File: src/rtl/spi_dac_pkg.sv
// Shared types and elaboration helpers for the multi-channel SPI DAC transmitter.
// Covers the FSM state encoding, frame-width math and parameter clamping.
package spi_dac_pkg;

  typedef enum logic [1:0] {
    ST_IDLE  = 2'd0,
    ST_SHIFT = 2'd1,
    ST_GAP   = 2'd2
  } state_e;

  function automatic int unsigned frame_w(input int unsigned ctrl_w, input int unsigned data_w);
    return ctrl_w + data_w;
  endfunction

  // The divider needs at least two clocks per half-period to produce separate rise/fall strobes.
  function automatic int unsigned legal_clk_div(input int unsigned clk_div);
    return (clk_div < 2) ? 2 : clk_div;
  endfunction

  function automatic int unsigned legal_min1(input int unsigned n);
    return (n < 1) ? 1 : n;
  endfunction

endpackage

File: src/rtl/spi_dac_multi_if.sv
// Sample stream plus DAC pins for spi_dac_multi; the slave modport is the DAC side.
// Handshake: a word transfers on every rising clk edge where s_valid && s_ready; s_data must hold while s_valid is high and s_ready low.
interface spi_dac_multi_if #(
  parameter int unsigned NUM_CH = 2,
  parameter int unsigned DATA_W = 12
);
  import spi_dac_pkg::*;

  logic [NUM_CH*DATA_W-1:0] s_data;
  logic                     s_valid;
  logic                     s_ready;
  logic                     dac_cs;
  logic                     dac_sclk;
  logic [NUM_CH-1:0]        dac_mosi;
  logic                     busy;
  logic                     frame_done;
  state_e                   dbg_state;

  modport master (
    output s_data, s_valid,
    input  s_ready, dac_cs, dac_sclk, dac_mosi, busy, frame_done, dbg_state
  );

  modport slave (
    input  s_data, s_valid,
    output s_ready, dac_cs, dac_sclk, dac_mosi, busy, frame_done, dbg_state
  );

endinterface

File: src/rtl/spi_sclk_gen.sv
// SPI serial clock divider: toggles sclk every CLK_DIV clks while enabled, idles high when cleared.
// rise_o/fall_o flag the clk edge on which sclk is about to change.
module spi_sclk_gen #(
  parameter int unsigned CLK_DIV = 32
) (
  input  logic clk,
  input  logic reset,
  input  logic en_i,
  input  logic clr_i,
  output logic sclk_o,
  output logic rise_o,
  output logic fall_o
);

  localparam int unsigned CW = $clog2(CLK_DIV);

  logic [CW-1:0] cnt_q, cnt_d;
  logic          sclk_q, sclk_d;
  logic          term;

  assign term = en_i && (cnt_q == CW'(CLK_DIV - 1));

  always_comb begin
    cnt_d  = cnt_q;
    sclk_d = sclk_q;
    if (clr_i) begin
      cnt_d  = '0;
      sclk_d = 1'b1;
    end else if (term) begin
      cnt_d  = '0;
      sclk_d = ~sclk_q;
    end else if (en_i) begin
      cnt_d = cnt_q + 1'b1;
    end
  end

  always_ff @(posedge clk) begin
    if (reset) begin
      cnt_q  <= '0;
      sclk_q <= 1'b1;
    end else begin
      cnt_q  <= cnt_d;
      sclk_q <= sclk_d;
    end
  end

  assign sclk_o = sclk_q;
  assign rise_o = term && !sclk_q;
  assign fall_o = term && sclk_q;

endmodule

File: src/rtl/spi_dac_multi.sv
// Multi-channel SPI DAC transmitter: one-deep holding register feeding NUM_CH parallel
// shift registers that share chip select and serial clock.
module spi_dac_multi
  import spi_dac_pkg::*;
#(
  parameter int unsigned NUM_CH    = 2,
  parameter int unsigned DATA_W    = 12,
  parameter int unsigned CTRL_W    = 4,
  parameter logic [CTRL_W-1:0] CTRL_BITS = '0,
  parameter int unsigned CLK_DIV   = 32,
  parameter int unsigned CS_GAP    = 1
) (
  input  logic            clk,
  input  logic            reset,
  spi_dac_multi_if.slave  bus
);

  localparam int unsigned FRAME_W  = frame_w(CTRL_W, DATA_W);
  localparam int unsigned DIV      = legal_clk_div(CLK_DIV);
  localparam int unsigned GAP_CLKS = legal_min1(CS_GAP) * 2 * DIV;
  localparam int unsigned BCW      = $clog2(FRAME_W + 1);
  localparam int unsigned GCW      = $clog2(GAP_CLKS);

  state_e                   state_q;
  logic                     cs_q, busy_q, frame_done_q, hold_valid_q;
  logic [NUM_CH*DATA_W-1:0] hold_q;
  logic [BCW-1:0]           bit_cnt_q;
  logic [GCW-1:0]           gap_cnt_q;
  logic [NUM_CH-1:0]        mosi;

  logic sclk, sclk_rise, sclk_fall;
  logic in_shift, start_frame, last_rise, shift_bit, accept;

  assign in_shift    = (state_q == ST_SHIFT);
  assign start_frame = (state_q == ST_IDLE) && hold_valid_q;
  assign last_rise   = in_shift && sclk_rise && (bit_cnt_q == BCW'(FRAME_W));
  assign shift_bit   = in_shift && sclk_rise && !last_rise;
  assign accept      = bus.s_valid && !hold_valid_q;

  spi_sclk_gen #(.CLK_DIV(DIV)) u_sclk (
    .clk    (clk),
    .reset  (reset),
    .en_i   (in_shift),
    .clr_i  (!in_shift),
    .sclk_o (sclk),
    .rise_o (sclk_rise),
    .fall_o (sclk_fall)
  );

  // The shift register MSB is the registered MOSI bit; clearing it at frame end returns MOSI to 0.
  for (genvar ch = 0; ch < NUM_CH; ch++) begin : g_ch
    logic [FRAME_W-1:0] sh_q;
    logic [FRAME_W-1:0] frame;

    assign frame = {CTRL_BITS, hold_q[ch*DATA_W +: DATA_W]};

    always_ff @(posedge clk) begin
      if (reset) begin
        sh_q <= '0;
      end else if (start_frame) begin
        sh_q <= frame;
      end else if (shift_bit) begin
        sh_q <= {sh_q[FRAME_W-2:0], 1'b0};
      end else if (last_rise) begin
        sh_q <= '0;
      end
    end

    assign mosi[ch] = sh_q[FRAME_W-1];
  end

  always_ff @(posedge clk) begin
    if (reset) begin
      state_q      <= ST_IDLE;
      cs_q         <= 1'b1;
      busy_q       <= 1'b0;
      frame_done_q <= 1'b0;
      hold_valid_q <= 1'b0;
      hold_q       <= '0;
      bit_cnt_q    <= '0;
      gap_cnt_q    <= '0;
    end else begin
      frame_done_q <= 1'b0;
      if (accept) begin
        hold_q       <= bus.s_data;
        hold_valid_q <= 1'b1;
      end
      case (state_q)
        ST_IDLE: begin
          if (hold_valid_q) begin
            hold_valid_q <= 1'b0;
            cs_q         <= 1'b0;
            busy_q       <= 1'b1;
            bit_cnt_q    <= '0;
            state_q      <= ST_SHIFT;
          end
        end
        ST_SHIFT: begin
          if (sclk_fall) begin
            bit_cnt_q <= bit_cnt_q + 1'b1;
          end
          if (last_rise) begin
            cs_q         <= 1'b1;
            frame_done_q <= 1'b1;
            gap_cnt_q    <= '0;
            state_q      <= ST_GAP;
          end
        end
        ST_GAP: begin
          // The IDLE cycle that launches the next frame is the last CS-high clk of the gap.
          if (gap_cnt_q == GCW'(GAP_CLKS - 2)) begin
            busy_q  <= 1'b0;
            state_q <= ST_IDLE;
          end else begin
            gap_cnt_q <= gap_cnt_q + 1'b1;
          end
        end
        default: begin
          state_q <= ST_IDLE;
        end
      endcase
    end
  end

  assign bus.s_ready    = !hold_valid_q;
  assign bus.dac_cs     = cs_q;
  assign bus.dac_sclk   = sclk;
  assign bus.dac_mosi   = mosi;
  assign bus.busy       = busy_q;
  assign bus.frame_done = frame_done_q;
  assign bus.dbg_state  = state_q;

endmodule
File: src/flat_wrapper.sv
// flat-port wrapper written by rule: the top's interface ports become plain ports
module spi_dac_multi_flat import spi_dac_pkg::*;
#(
  parameter int unsigned NUM_CH    = 2,
  parameter int unsigned DATA_W    = 12,
  parameter int unsigned CTRL_W    = 4,
  parameter logic [CTRL_W-1:0] CTRL_BITS = '0,
  parameter int unsigned CLK_DIV   = 32,
  parameter int unsigned CS_GAP    = 1
)
  (clk, reset, bus_s_data, bus_s_valid, bus_s_ready, bus_dac_cs, bus_dac_sclk, bus_dac_mosi, bus_busy, bus_frame_done, bus_dbg_state);
  spi_dac_multi_if #(.NUM_CH(NUM_CH), .DATA_W(DATA_W)) bus_i ();
  input  logic clk;
  input  logic reset;
  input wire logic [$bits(bus_i.s_data)-1:0] bus_s_data;
  input wire logic [$bits(bus_i.s_valid)-1:0] bus_s_valid;
  output wire logic [$bits(bus_i.s_ready)-1:0] bus_s_ready;
  output wire logic [$bits(bus_i.dac_cs)-1:0] bus_dac_cs;
  output wire logic [$bits(bus_i.dac_sclk)-1:0] bus_dac_sclk;
  output wire logic [$bits(bus_i.dac_mosi)-1:0] bus_dac_mosi;
  output wire logic [$bits(bus_i.busy)-1:0] bus_busy;
  output wire logic [$bits(bus_i.frame_done)-1:0] bus_frame_done;
  output wire logic [$bits(bus_i.dbg_state)-1:0] bus_dbg_state;
  assign bus_i.s_data = bus_s_data;
  assign bus_i.s_valid = bus_s_valid;
  assign bus_s_ready = bus_i.s_ready;
  assign bus_dac_cs = bus_i.dac_cs;
  assign bus_dac_sclk = bus_i.dac_sclk;
  assign bus_dac_mosi = bus_i.dac_mosi;
  assign bus_busy = bus_i.busy;
  assign bus_frame_done = bus_i.frame_done;
  assign bus_dbg_state = bus_i.dbg_state;
  spi_dac_multi #(.NUM_CH(NUM_CH), .DATA_W(DATA_W), .CTRL_W(CTRL_W), .CTRL_BITS(CTRL_BITS), .CLK_DIV(CLK_DIV), .CS_GAP(CS_GAP)) u_core (.clk(clk), .reset(reset), .bus(bus_i));
endmodule
File: config.mk
export PLATFORM = asap7
export DESIGN_NAME = spi_dac_multi_flat
export DESIGN_NICKNAME = d
export VERILOG_FILES = /design/src/rtl/spi_dac_pkg.sv /design/src/rtl/spi_dac_multi_if.sv /design/src/rtl/spi_sclk_gen.sv /design/src/rtl/spi_dac_multi.sv /design/src/flat_wrapper.sv
export SDC_FILE = /design/constraint.sdc
export NUM_CORES = 1
export LEC_CHECK = 0
export BUFFER_PORTS_ARGS = -buffer_cell BUFx2_ASAP7_75t_R
export CAP_MARGIN = 30
export CORE_MARGIN = 1.2
export CORE_UTILIZATION = 59
export CORNER = TC
export DETAILED_ROUTE_END_ITERATION = 10
export PLACE_DENSITY = 0.86
export SETUP_SLACK_MARGIN = 15.0
export SYNTH_ARGS = -nofsm -noshare
export SYNTH_HDL_FRONTEND = slang
export SYNTH_HIERARCHICAL = 1
export SYNTH_MINIMUM_KEEP_SIZE = 0
export SYNTH_SLANG_ARGS = --single-unit
File: constraint.sdc
# times in ps, capacitances in fF
create_clock -name clk -period 480 [get_ports clk]
set_clock_uncertainty 5 [all_clocks]
set_input_delay 144 -clock clk [delete_from_list [all_inputs] [get_ports clk]]
set_output_delay 144 -clock clk [all_outputs]
set_load 10 [all_outputs]
Word-level counts from Yosys, hierarchy flattened
Cells that the tools add are included.

cells by class
  add/subtract/negate cells = 3
  multiply operators = 0
  divide/modulo/power cells = 0
  magnitude comparators = 0
  equal/unequal tests = 10
  shifts and indexed selects = 0
  muxes and demuxes = 25
  bitwise operators = 2
  reductions and logical operators = 25

operator list
  operator                                                                  number
  16-bit two-way mux                                                        3
  12-bit two-way mux                                                        2
  3-bit AND reduction                                                       5
  6-bit two-way mux                                                         2
  6-bit one-hot mux with 2 select lines                                     1
  5-bit by 1-bit adder with 5-bit output (second input constant)            2
  5-bit equality test (second input constant)                               2
  5-bit two-way mux                                                         2
  5-bit one-hot mux with 2 select lines                                     1
  1-bit logical AND                                                         8
  1-bit two-way mux                                                         8
  2-bit nonzero test                                                        4
  6-bit by 1-bit adder with 6-bit output (second input constant)            1
  6-bit equality test (second input constant)                               1
  2-bit two-way mux                                                         3
  2-bit by 1-bit inequality test with 1-bit output (second input constant)  3
  2-bit one-hot mux with 3 select lines                                     1
  2-bit inequality test (second input constant)                             2
  1-bit one-hot mux with 2 select lines                                     2
  2-bit OR reduction                                                        2
  1-bit logical NOT                                                         3
  3-bit nonzero test                                                        1
  3-bit OR reduction                                                        1
  2-bit by 1-bit equality test with 1-bit output (second input constant)    1
  3 further kinds                                                           4

word-level totals
  register bits = 79
  bits in latches = 0
  bits in writable memories = 0
  ROM bits = 0
  output and inout bits = 9
  logic and storage cells = 79
  memories = 0

Longest topological paths before layout
  depth after elaboration = 9
  depth in mapped cells = 12
  mapped depth without buffers = 11

Cells and area by module
Netlist, hierarchy kept.

modules (own cells, without submodules)
  module         times used  cells each  area each (µm²)  sequential area each (µm²)
  spi_dac_multi  1           290         45.285           21.287
  spi_sclk_gen   1           31          4.010            1.750

Least setup slack after synthesis
OpenSTA, ideal clock, no wires.

  path kind = register -> register
  start = reg u_core.state_q[0] (netlist: u_core/bus.dbg_state[0])
  end = reg u_core.g_ch[1].sh_q[3]
  data arrival time = 368.7 ps
  data required time = 454.1 ps
  slack = 85.4 ps
  stages on the path, launching flop included = 13
  path buffers = 1
  clock period less this slack = 394.6 ps
  cells stage by stage = DFFHQNx1 INVx3 NAND2x1 INVx1 INVx1 OR4x1 OR2x2 INVx2 AND3x4 AO21x2 BUFx3 OA222x2 NOR2x2

between the ends
  longest elaborated chain between the ends = 9
  elaborated cells on any way between the ends = 12
  those cells by class = 1 x eq/ne; 2 x mux; 9 x reduce/logical

ends and longest elaborated chain
  what                                                line                                      text
  start: declaration                                  spi_dac_multi.sv:24                       state_e state_q;
  start signal: assignment                            spi_dac_multi.sv:74                       state_q <= ST_IDLE;
  start signal: assignment                            spi_dac_multi.sv:95                       state_q <= ST_SHIFT;
  start signal: assignment                            spi_dac_multi.sv:106                      state_q <= ST_GAP;
  2-bit by 1-bit equality test with 1-bit output (*)  spi_dac_multi.sv:34                       assign in_shift = (state_q == ST_SHIFT);
  via u_core.in_shift                                 spi_dac_multi.sv:32                       logic in_shift, start_frame, last_rise, shift_bit, accept;
  1-bit logical AND (*)                               spi_sclk_gen.sv:21                        assign term = en_i && (cnt_q == CW'(CLK_DIV - 1));
  1-bit logical AND (*)                               spi_sclk_gen.sv:48                        assign rise_o = term && !sclk_q;
  via u_core.sclk_rise                                spi_dac_multi.sv:31                       logic sclk, sclk_rise, sclk_fall;
  1-bit logical AND (*)                               spi_dac_multi.sv:36, spi_dac_multi.sv:37
  1-bit logical AND                                   spi_dac_multi.sv:36                       assign last_rise = in_shift && sclk_rise && (bit_cnt_q == BCW'(FRAME_W));
  1-bit logical NOT                                   spi_dac_multi.sv:37                       assign shift_bit = in_shift && sclk_rise && !last_rise;
  1-bit logical AND                                   spi_dac_multi.sv:37
  16-bit two-way mux                                  spi_dac_multi.sv:62                       end else if (shift_bit) begin
  12-bit two-way mux                                  spi_dac_multi.sv:60                       end else if (start_frame) begin
  end signal: assignment                              spi_dac_multi.sv:61                       sh_q <= frame;
  end signal: assignment                              spi_dac_multi.sv:63                       sh_q <= {sh_q[FRAME_W-2:0], 1'b0};
  end: declaration                                    spi_dac_multi.sv:52                       logic [FRAME_W-1:0] sh_q;

The timed path passes the listed nets; every way through them passes the cells marked *.
A chain may end at the register's enable or synchronous reset.

Worst setup path in the final report
  start = reg u_core.state_q[0] (netlist: u_core/bus.dbg_state[0])
  end = reg u_core.g_ch[0].sh_q[3]

between the ends
  longest elaborated chain between the ends = 9
  elaborated cells on any way between the ends = 12
  those cells by class = 1 x eq/ne; 2 x mux; 9 x reduce/logical

ends and longest elaborated chain
  what                                                line
  2-bit by 1-bit equality test with 1-bit output (*)  spi_dac_multi.sv:34
  via u_core.in_shift                                 spi_dac_multi.sv:32
  1-bit logical AND (*)                               spi_sclk_gen.sv:21
  1-bit logical AND (*)                               spi_sclk_gen.sv:48
  via u_core.sclk_rise                                spi_dac_multi.sv:31
  1-bit logical AND (*)                               spi_dac_multi.sv:36, spi_dac_multi.sv:37
  1-bit logical AND                                   spi_dac_multi.sv:36
  1-bit logical NOT                                   spi_dac_multi.sv:37
  1-bit logical AND                                   spi_dac_multi.sv:37
  16-bit two-way mux                                  spi_dac_multi.sv:62
  12-bit two-way mux                                  spi_dac_multi.sv:60
  end signal: assignment                              spi_dac_multi.sv:61
  end signal: assignment                              spi_dac_multi.sv:63
  end: declaration                                    spi_dac_multi.sv:52

Marked as above.

==> summary.md <==
| Metric | Value |
|---|---|
| DRT iter0 DRCs | `120` |
| Largest net degree at the start of global routing | `49` |
| Startpoint Class | `flip-flop` |
| Fin. Hold Viols | `0` |
| Most used cell, CP | `INVx1` |
| Clk slew on worst S/H paths | `46 ps` |
| Power per cell area | `7523 mW/mm2` |
| R2R Path Start | `u_core/bus.dbg_state[0]` |
| Fin. max-slew vios | `0` |
| All-layer global routing usage | `6.901%` |
| Period utilization | `92.60%` |
| Die width | `11.54 um` |
| Slew @ Worst Pin | `180.0 ps` |
| Max FO, Critical Path | `24` |
| Site Rows | `33` |
| Antenna cells | `0` |
| Delay-heaviest family, CP | `simple AND/OR/NAND/NOR gates` |
| Complex-gate fraction of the synthesized area | `21.74%` |
| Minimum clock period | `444.5 ps` |
| Ys flop type | `DFFHQNx1` |
| Hold EP | `u_core/g_ch[1].sh_q[13]` |
| Avg WL per Cell | `1.731 um` |
| M4 Use GR | `3.065%` |
| Critical path, cell by cell | `INVx3, NAND2x1, INVx1, INVx1, OR4x1, OR2x2, INVx2, AND3x4, AO21x2, OA222x2, NOR2x2` |
| Via count | `2,958` |
| Synth area leaders | `DFFHQNx1 (47%), OA222x2 (7.8%), OA211x2 (6.6%)` |
| Synth cell count leaders | `DFFHQNx1 (79), NAND2x1 (32), OA211x2 (28)` |
| Synth cell types | `34` |
| Die Footprint | `133.2 um2` |
| TritonCTS clock tree | `done` |
| Reg-to-Reg End | `u_core/g_ch[0].sh_q[3]` |
| Routed Antenna Nets | `0` |
| VDD IR-drop max | `2273 uV` |
| Crit. End Element | `flip-flop` |
| Root Buffer | `BUFx2` |
| DP Area | `51.85 um2` |
| Leak Pwr | `0.04640 uW` |
| Status | `finished, final reports clean` |
| Reg-to-reg slack, setup | `36 ps` |
| Routed wire length | `722 um` |
| Multi-input gate area | `22.89 um2` |
| Critical Path Max Stage Delay | `78 ps` |
| DR DRC count | `0` |
| Number of primary I/O pins | `36` |
| Max Cap Viol | `0` |
| TritonCTS Buffers | `9` |
| Data required time at the worst endpoint | `535 ps` |
| Design Area, Final | `54.24 um2` |
| Yosys top cell area share | `46.73%` |
| Clock latency on the worst-skew pair | `68 ps` |
| Largest family of logic cells by synthesized area | `simple AND/OR/NAND/NOR gates` |
| Die Y | `11.54 um` |
| Hold Crit Class | `flip-flop to flip-flop` |
| Syn_nets | `348` |
| Post-synth top area cell | `DFFHQNx1` |
| RSZ-0062 raised after global routing | `false` |
| M2 usage | `15.40%` |
| Final setup vio count | `0` |
| Mapped Area | `49.30 um2` |
| Gr busiest metal | `M2` |
| Fmax | `2250 MHz` |
| Fraction of layout cells with a size suffix above 1 | `47.58%` |
| Fill count | `401` |
| Initial Util | `60.98%` |
| First-pass GRT wire length | `1247 um` |
| Storage cell area | `23.04 um2` |
| Syn Inst Count | `321` |
| Crit-path slowest cell | `DFFHQNx1` |
| Setup TNS Final | `0 ps` |
| Hold WS | `52.89 ps` |
| Routability cong. | `0.5653` |
| Relative slew margins | `43.75%` |
| Seq/Total Area, Yosys | `46.73%` |
| Clock sink count | `79` |
| Post-CTS setup buffers | `0` |
| Warnings from Yosys | `34` |
| CTS resizes | `0` |
| Most frequent cell after synthesis | `DFFHQNx1` |
| Crit path DAT | `499 ps` |
| Async S/R FF share, synth | `0%` |
| Area of the core | `80.83 um2` |
| DR vias/cell | `7.094` |
| Total grt overflow | `0` |
| Mean Syn Cell Area | `0.1536 um2` |
| Fin nets | `373` |
| Hold_buf cts | `0` |
| Xor-xnor portion of the synthesized cell area | `1.656%` |
| GR Layer Usage M3 | `13.00%` |
| H-Tree Depth | `3` |
| Worst reg2reg path depth | `11` |
| Area share of and/or/nand/nor cells after synthesis | `23.04%` |
| #FFs+latches synth | `79` |
| Adder-Cell Fraction of Synth Area | `0%` |
| Hold path cells | `2` |
| HPWL Detailed | `493 um` |
| Clock Path Buffers | `2` |
| Min-Delay Startpoint | `u_core/g_ch[1].sh_q[12]` |
| PortBufs | `35` |
| Vias in the first global route | `2,891` |
| Crit Path Class | `flip-flop to flip-flop` |
| Syn-to-layout area delta | `10.03%` |
| Drt pass-1 iters | `4` |
| CP bufs+invs | `4` |
-- layer usage --
metal	wire length (um)	share of wire [%]
M7	0	0
M6	0	0
M5	26	3.6
M4	63	8.7
M3	338	47
M2	293	41
-- area by class of cell --
cell class	count	area share [%]
Timing Repair Buffer	38	5.188
Clock buffer	12	3.199
Multi-Input combinational cell	194	42.20
Inverter	24	2.177
Sequential cell	79	42.47
Clock inverter	4	1.210
Tap cell	66	3.548
-- worst min-delay path, stage by stage (launching register included) --
cell	delay, ps
DFFHQNx1	58
OA22x2	21
NOR2x1	8
-- kinds of logic after synthesis --
group	after synthesis
compound gates	80
xor+xnor	5
buf+inv	48
flops	79
simple gates	109
-- flip-flops by register name (all words and copies together) (netlist names) --
register / count
u_core/bus.frame_done: 1
u_core/u_sclk/sclk_o: 1
u_core/hold_q: 24
u_core/u_sclk/cnt_q: 5
u_core/bus.dbg_state: 2
u_core/bus.dac_cs: 1
u_core/bit_cnt_q: 5
u_core/bus.busy: 1
u_core/hold_valid_q: 1
u_core/g_ch.sh_q: 32
u_core/gap_cnt_q: 6
-- how the worst max path moves through the flow --
stage,startpoint,endpoint,cells past startpoint
floorplan,u_core/bus.dbg_state[0],u_core/g_ch[1].sh_q[3],12
global placement,u_core/bus.dbg_state[0],u_core/g_ch[0].sh_q[5],11
detailed placement,u_core/bus.dbg_state[0],u_core/g_ch[0].sh_q[3],11
CTS,u_core/bus.dbg_state[0],u_core/g_ch[0].sh_q[3],11
global route,u_core/bus.dbg_state[0],u_core/g_ch[0].sh_q[3],11
finish,u_core/bus.dbg_state[0],u_core/g_ch[0].sh_q[3],11
-- report_power, final --
group          internal, uW  switching, uW
sequential              204           5.98
combinational          19.6           26.7
clock                  74.7           76.7
-- stage by stage --
stage / setup WS, ps / power (uW) / utilization, % / cells
CTS: 45.42 / 408.5 / 67.10 / 417
finish: 35.52 / 408.0 / 67.10 / 417
detailed placement: 58.22 / 265.5 / 64.14 / 401
global placement: 61.07 / 264.9 / 64.14 / 401
global route: 25.70 / 417.0 / 67.10 / 417
floorplan: 85.38 / 259.4 / - / 321
-- layout by cell type, fill, tap and decap left out, types with 4 or more instances in the layout --
cell	count
DFFHQNx1	79
BUFx2	44
NAND2x1	32
OA211x2	28
OA222x2	22
NOR2x2	22
INVx1	17
NOR2x1	16
OA21x2	8
OA22x2	8
OR3x1	7
AND2x2	7
AND3x1	7
INVx2	5
AOI21x1	4
OR4x1	4
Power figures use the tool's default switching activity.
